[config.mk]
export PLATFORM = asap7
export DESIGN_NAME = phrase_sequencer
export DESIGN_NICKNAME = d
export VERILOG_FILES = /design/src/rtl/speech_pkg.sv /design/src/rtl/phrase_fifo.sv /design/src/rtl/phrase_sequencer.sv
export SDC_FILE = /design/constraint.sdc
export NUM_CORES = 1
export LEC_CHECK = 0
export BUFFER_PORTS_ARGS = -buffer_cell BUFx4_ASAP7_75t_R
export CORE_AREA = 1 1 10.4 10.6
export CORNER = BC
export DETAILED_ROUTE_END_ITERATION = 7
export DIE_AREA = 0 0 11.4 11.6
export PLACE_DENSITY_LB_ADDON = 0.25
export SLEW_MARGIN = 40
export SYNTH_ARGS = -nofsm -noshare
export SYNTH_HDL_FRONTEND = slang
export SYNTH_SLANG_ARGS = --single-unit
[constraint.sdc]
# times in ps, capacitances in fF
create_clock -name clk -period 360 [get_ports clk]
set_input_delay 72 -clock clk [delete_from_list [all_inputs] [get_ports clk]]
set_output_delay 72 -clock clk [all_outputs]
set_load 2 [all_outputs]
[src/rtl/speech_pkg.sv]
// Shared speech definitions: allophone codes, ROM entry layout, sequencer
// states, and the constant phrase tables used by phrase_sequencer.
package speech_pkg;

   localparam logic [5:0] PA1 = 6'h00;
   localparam logic [5:0] PA2 = 6'h01;
   localparam logic [5:0] PA3 = 6'h02;
   localparam logic [5:0] PA4 = 6'h03;
   localparam logic [5:0] PA5 = 6'h04;
   localparam logic [5:0] AY  = 6'h06;
   localparam logic [5:0] EH  = 6'h07;
   localparam logic [5:0] NN1 = 6'h0B;
   localparam logic [5:0] TT2 = 6'h0D;
   localparam logic [5:0] RR1 = 6'h0E;
   localparam logic [5:0] AX  = 6'h0F;
   localparam logic [5:0] IY  = 6'h13;
   localparam logic [5:0] AO  = 6'h17;
   localparam logic [5:0] HH1 = 6'h1B;
   localparam logic [5:0] TH  = 6'h1D;
   localparam logic [5:0] UW2 = 6'h1F;
   localparam logic [5:0] VV  = 6'h23;
   localparam logic [5:0] FF  = 6'h28;
   localparam logic [5:0] LL  = 6'h2D;
   localparam logic [5:0] WW  = 6'h2E;
   localparam logic [5:0] ER1 = 6'h33;
   localparam logic [5:0] OW  = 6'h35;
   localparam logic [5:0] SS  = 6'h37;

   localparam int LAST_BIT = 6;

   typedef enum logic [2:0] {
      S_IDLE,
      S_FETCH,
      S_ISSUE,
      S_WAIT_ACK,
      S_WAIT_DONE
   } seq_state_t;

   function automatic int unsigned phrase_start(input int unsigned id);
      case (id)
         0:       return 0;
         1:       return 3;
         2:       return 7;
         3:       return 11;
         4:       return 14;
         5:       return 16;
         6:       return 19;
         7:       return 22;
         default: return 0;
      endcase
   endfunction

   // Unused addresses hold a terminating pause so a stray walk always ends.
   function automatic logic [6:0] rom_entry(input int unsigned addr);
      logic [6:0] e;
      case (addr)
         0:       e = {1'b0, IY};
         1:       e = {1'b0, PA3};
         2:       e = {1'b1, IY};
         3:       e = {1'b0, HH1};
         4:       e = {1'b0, EH};
         5:       e = {1'b0, LL};
         6:       e = {1'b1, OW};
         7:       e = {1'b0, SS};
         8:       e = {1'b0, EH};
         9:       e = {1'b0, VV};
         10:      e = {1'b1, PA2};
         11:      e = {1'b0, WW};
         12:      e = {1'b0, AX};
         13:      e = {1'b1, NN1};
         14:      e = {1'b0, TT2};
         15:      e = {1'b1, UW2};
         16:      e = {1'b0, TH};
         17:      e = {1'b0, RR1};
         18:      e = {1'b1, IY};
         19:      e = {1'b0, FF};
         20:      e = {1'b0, AO};
         21:      e = {1'b1, ER1};
         22:      e = {1'b0, FF};
         23:      e = {1'b0, AY};
         24:      e = {1'b1, VV};
         default: e = {1'b1, PA1};
      endcase
      return e;
   endfunction

endpackage

[src/rtl/phrase_fifo.sv]
// Small synchronous FIFO holding pending phrase IDs; show-ahead read port.
module phrase_fifo #(
   parameter int WIDTH = 3,
   parameter int DEPTH = 4
) (
   input  logic             clk,
   input  logic             rst_n,
   input  logic             push,
   input  logic [WIDTH-1:0] din,
   input  logic             pop,
   output logic [WIDTH-1:0] dout,
   output logic             full,
   output logic             empty
);

   localparam int PW = $clog2(DEPTH);

   logic [WIDTH-1:0] mem [DEPTH];
   logic [PW:0]      wr_ptr;
   logic [PW:0]      rd_ptr;
   logic             do_push;
   logic             do_pop;

   // Extra pointer bit distinguishes full from empty when the indices match.
   assign empty   = (wr_ptr == rd_ptr);
   assign full    = (wr_ptr[PW] != rd_ptr[PW]) && (wr_ptr[PW-1:0] == rd_ptr[PW-1:0]);
   assign do_pop  = pop && !empty;
   assign do_push = push && (!full || do_pop);
   assign dout    = mem[rd_ptr[PW-1:0]];

   always_ff @(posedge clk or negedge rst_n) begin
      if (!rst_n) begin
         wr_ptr <= '0;
         rd_ptr <= '0;
      end else begin
         if (do_push) wr_ptr <= wr_ptr + (PW+1)'(1);
         if (do_pop)  rd_ptr <= rd_ptr + (PW+1)'(1);
      end
   end

   always_ff @(posedge clk) begin
      if (do_push) mem[wr_ptr[PW-1:0]] <= din;
   end

endmodule

[src/rtl/phrase_sequencer.sv]
// Queues phrase requests and streams each phrase's allophones from ROM to the
// chatter speech block over its data/write/busy handshake.
module phrase_sequencer
   import speech_pkg::*;
#(
   parameter int NUM_PHRASES = 8,
   parameter int ROM_DEPTH   = 64,
   parameter int QUEUE_DEPTH = 4,
   parameter int ACK_TIMEOUT = 15
) (
   input  logic                           clk,
   input  logic                           rst_n,
   input  logic                           req_valid,
   input  logic [$clog2(NUM_PHRASES)-1:0] req_phrase,
   output logic                           req_ready,
   output logic [5:0]                     data,
   output logic                           write,
   input  logic                           busy,
   output logic                           active,
   output logic                           phrase_done,
   output logic                           overflow
);

   localparam int ID_W = $clog2(NUM_PHRASES);
   localparam int AW   = $clog2(ROM_DEPTH);
   localparam int CW   = $clog2(ACK_TIMEOUT + 1);

   seq_state_t      state;
   seq_state_t      state_nxt;
   logic [AW-1:0]   addr;
   logic [6:0]      rom_q;
   logic [CW-1:0]   ack_cnt;
   logic            write_q;
   logic            done_q;
   logic            overflow_q;
   logic            fifo_full;
   logic            fifo_empty;
   logic            push;
   logic            pop;
   logic [ID_W-1:0] fifo_dout;
   logic            issue_wr;
   logic            finish;
   logic            advance;

   assign push = req_valid && !fifo_full;

   phrase_fifo #(
      .WIDTH (ID_W),
      .DEPTH (QUEUE_DEPTH)
   ) u_fifo (
      .clk   (clk),
      .rst_n (rst_n),
      .push  (push),
      .din   (req_phrase),
      .pop   (pop),
      .dout  (fifo_dout),
      .full  (fifo_full),
      .empty (fifo_empty)
   );

   always_ff @(posedge clk or negedge rst_n) begin
      if (!rst_n) state <= S_IDLE;
      else        state <= state_nxt;
   end

   always_comb begin
      state_nxt = state;
      pop       = 1'b0;
      issue_wr  = 1'b0;
      finish    = 1'b0;
      advance   = 1'b0;
      case (state)
         S_IDLE: begin
            if (!fifo_empty) begin
               pop       = 1'b1;
               state_nxt = S_FETCH;
            end
         end
         S_FETCH: state_nxt = S_ISSUE;
         S_ISSUE: begin
            if (!busy) begin
               issue_wr  = 1'b1;
               state_nxt = S_WAIT_ACK;
            end
         end
         // A chatter that never acknowledges is assumed to have taken the write.
         S_WAIT_ACK: begin
            if (busy || ack_cnt == CW'(ACK_TIMEOUT - 1)) state_nxt = S_WAIT_DONE;
         end
         S_WAIT_DONE: begin
            if (!busy) begin
               if (rom_q[LAST_BIT]) begin
                  finish    = 1'b1;
                  state_nxt = S_IDLE;
               end else begin
                  advance   = 1'b1;
                  state_nxt = S_FETCH;
               end
            end
         end
         default: state_nxt = S_IDLE;
      endcase
   end

   // rom_q only loads in FETCH, so data stays put until the next allophone fetch.
   always_ff @(posedge clk or negedge rst_n) begin
      if (!rst_n) begin
         addr       <= '0;
         rom_q      <= '0;
         ack_cnt    <= '0;
         write_q    <= 1'b0;
         done_q     <= 1'b0;
         overflow_q <= 1'b0;
      end else begin
         write_q <= issue_wr;
         done_q  <= finish;
         if (req_valid && fifo_full) overflow_q <= 1'b1;
         if (pop) begin
            addr <= AW'(phrase_start(32'(fifo_dout)));
         end else if (advance) begin
            addr <= (addr == AW'(ROM_DEPTH - 1)) ? '0 : addr + AW'(1);
         end
         if (state == S_FETCH) rom_q <= rom_entry(32'(addr));
         if (state == S_WAIT_ACK) ack_cnt <= ack_cnt + CW'(1);
         else                     ack_cnt <= '0;
      end
   end

   assign req_ready   = !fifo_full;
   assign data        = rom_q[5:0];
   assign write       = write_q;
   assign active      = (state != S_IDLE);
   assign phrase_done = done_q;
   assign overflow    = overflow_q;

endmodule

==> impl_metrics.env <==
export IMPL_status="finished, final reports clean"
export IMPL_cts_setup_buffers=0
export IMPL_start_util=0.434
export IMPL_hold_viol_final=0
export IMPL_cts_tree="done"
export IMPL_first_global_vias=2194
export IMPL_wl_per_cell_um=1.55
export IMPL_post_synth_cell_area_avg_um2=0.141
export IMPL_cts_sinks=41
export IMPL_fmax_mhz=3760
export IMPL_syn_area_um2=38.3
export IMPL_synth_ff_latch_count=41
export IMPL_route_detailed_drc=0
export IMPL_regToRegStartpoint="u_fifo.rd_ptr[0]$_DFFE_PN0P_"
export IMPL_min_path_type="input pin to async pin"
export IMPL_critical_path_class="flop to primary output"
export IMPL_r2r_end="u_fifo.wr_ptr[2]$_DFFE_PN0P_"
export IMPL_wl_m2_um=241
export IMPL_skew_ps=3.66
export IMPL_p_per_area_mw_per_mm2=27800
export IMPL_io_buffer_count=17
export IMPL_cts_made_buffers=5
export IMPL_io_pins=18
export IMPL_drv_slew=0
export IMPL_h_tree_depth=2
export IMPL_drive_above_1_share=0.347
export IMPL_cts_resized=0
export IMPL_endpoint_kind="primary output"
export IMPL_num_rows=35
export IMPL_dp_hpwl_um=432
export IMPL_rsz0062_at_grt="no"
export IMPL_grt_pass1_wl_um=998
export IMPL_worst_pin_slew_ps=96.6
export IMPL_cp_max_fo=11
export IMPL_viasPerCell=6.32
export IMPL_design_core_area_um2=88.3
export IMPL_grt_usage=0.0560
export IMPL_reg2reg_slack_ps=142
export IMPL_synth_cells=272
export IMPL_start_kind="flop"
export IMPL_root_buffer="BUFx2"
export IMPL_die_h_um=11.6
export IMPL_max_cap_violations=0
export IMPL_critPathLaunch="u_fifo.rd_ptr[0]$_DFFE_PN0P_"
export IMPL_slew_headroom=0.698
export IMPL_gp_congestion=0.521
export IMPL_synth_warnings=1
export IMPL_yosys_top_cells_area="DFFASRHQNx1, DFFHQNx1, AO21x1, AO211x2, XOR2x2"
export IMPL_m4WireLength_um=37
export IMPL_nFillCells=448
export IMPL_required_ps=288
export IMPL_yosysSeqAreaShare=0.379
export IMPL_cts_hold_buf=0
export IMPL_finalPower_uw=1170
export IMPL_vdd_ir_drop_worst_mv=5.76
export IMPL_synthDistinctLibCells=41
export IMPL_wl_um=579
export IMPL_fin_util=0.475
export IMPL_die_x_um=11.4
export IMPL_die_area_um2=132
export IMPL_finalCriticalPeriod_ps=266
export IMPL_grt_overflow=0
export IMPL_final_nets=309
export IMPL_clock_latency_ps=40
export IMPL_firstDrtPassIters=4
export IMPL_leakagePower_uw=0.0218
export IMPL_clk_path_buf_depth=2
export IMPL_wl_m3_um=293
export IMPL_grt_start_max_net_pins=30
export IMPL_synth_area_leader_cell="DFFASRHQNx1"
export IMPL_diodes=0
export IMPL_finalSetupTns_ps=0
export IMPL_fin_crit_sh=0.739
export IMPL_first_iter_violations=71
export IMPL_r2r_cells=4
export IMPL_vias=2356
export IMPL_clk_pin_slew_ps=27
export IMPL_area_growth_pct=9.56
export IMPL_crit_arrival_ps=194
export IMPL_top_layer="M5"
export IMPL_setup_viol=0
export IMPL_synth_top_area_frac=0.287
export IMPL_ant_nets=0
[where the power goes]
part | internal [uW] | switching (uW) | leakage [uW] | total (uW)
Clock | 36.4 | 56.6 | 0.000462 | 93.0
Sequential | 279 | 120 | 0.00507 | 399
Combinational | 381 | 292 | 0.0163 | 673
[placed cells by master (no fill, tap or decap), types with 2 or more instances in the layout]
| cell | n |
|---|---|
| AND3x1 | 14 |
| MAJx2 | 2 |
| OA21x2 | 12 |
| XOR2x2 | 10 |
| AND2x2 | 18 |
| BUFx2 | 6 |
| OA211x2 | 7 |
| AO21x1 | 19 |
| NAND2x1 | 14 |
| OR4x1 | 4 |
| AO221x1 | 2 |
| DFFHQNx1 | 12 |
| TIEHIx1 | 29 |
| OAI21x1 | 5 |
| AND4x2 | 2 |
| INVx1 | 25 |
| OR2x2 | 2 |
| DFFASRHQNx1 | 29 |
| AND4x1 | 6 |
| XNOR2x2 | 6 |
| AO211x2 | 7 |
| AOI211x1 | 4 |
| XNOR2x1 | 2 |
| OR3x1 | 11 |
| AO21x2 | 7 |
| AO31x2 | 2 |
| AOI21x1 | 3 |
| AO22x1 | 2 |
| NOR2x1 | 14 |
| BUFx4 | 17 |
[cells in the mapped netlist]
| cell | count |
|---|---|
| DFFASRHQNx1 | 29 |
| INVx1 | 25 |
| AO21x1 | 19 |
| AND2x2 | 18 |
| BUFx2 | 15 |
| AND3x1 | 14 |
| NAND2x1 | 14 |
| NOR2x1 | 14 |
| DFFHQNx1 | 12 |
| OA21x2 | 12 |
| OR3x1 | 11 |
| XOR2x2 | 10 |
| AO211x2 | 7 |
| AO21x2 | 7 |
| OA211x2 | 7 |
| AND4x1 | 6 |
| XNOR2x2 | 6 |
| OAI21x1 | 5 |
| AOI211x1 | 4 |
| OR4x1 | 4 |
| AOI21x1 | 3 |
| BUFx3 | 3 |
| AND4x2 | 2 |
| AO221x1 | 2 |
| AO22x1 | 2 |
| AO31x2 | 2 |
| BUFx6f | 2 |
| MAJx2 | 2 |
| OR2x2 | 2 |
| XNOR2x1 | 2 |
| AND2x4 | 1 |
| AND5x1 | 1 |
| AO32x1 | 1 |
| BUFx12f | 1 |
| BUFx4f | 1 |
| INVx2 | 1 |
| INVx4 | 1 |
| NAND3x2 | 1 |
| OA22x2 | 1 |
| OAI22x1 | 1 |
| TIEHIx1 | 1 |
[worst max path at each step]
stage	end	slack (ps)	cells after the start
6_report	req_ready	94	3
5_1_grt	req_ready	86	3
4_1_cts	req_ready	92	3
3_5_place_dp	req_ready	140	3
3_3_place_gp	req_ready	141	3
2_1_floorplan	u_fifo.wr_ptr[2]$_DFFE_PN0P_	174	6
[cell type report]
cell class              instances  area, um^2  area share
repair buffers                 17        1.74      0.0414
flip-flops and latches         41        14.5       0.345
clock buffers                   7       0.612      0.0146
well taps                      70        2.04      0.0487
tie cells                      29        1.27      0.0302
multi-input cells             181        20.5       0.488
clock inverters                 1      0.0729     0.00174
inverters                      27        1.24      0.0295
[kinds of logic (layout without fill, tap and decap cells)]
logic type      count (synthesis)  in the layout  synth area share
simple gates                   88             88             0.214
buf+inv                        49             52            0.0853
flops                          41             41             0.379
other cells                     1             29           0.00114
fa+ha+maj                       2              2           0.00685
compound gates                 73             73             0.238
xor+xnor                       18             18            0.0762
[metrics by stage]
step                hold slack [ps]  setup WS (ps)  instances  instance area [um^2]
floorplan                      35.8            174        300                  39.5
global placement               37.9            141        365                  41.3
detailed placement             37.5            140        365                  41.3
CTS                            36.7           92.0        373                  41.9
global route                   34.1           85.6        373                  41.9
finish                         37.1           93.9        373                  41.9
[critical path, stage by stage (launching register included)]
cell         delay [ps]
DFFASRHQNx1          77
XNOR2x1              33
NAND3x2              20
BUFx4                23
[registers in the layout, summed over array words and instances (netlist names)]
register and count:
ack_cnt 4, addr 6, overflow 1, phrase_done 1
rom_q 7, state 3, u_fifo.mem 12, u_fifo.rd_ptr 3
u_fifo.wr_ptr 3, write 1
[per-layer routing]
layer  vias up  track usage
M7           -            0
M5           0       0.0115
M2        1308        0.128
M3          88        0.114
M4           9       0.0189
M1         951            -
M6           0            0
(Power assumes the default switching activity.)
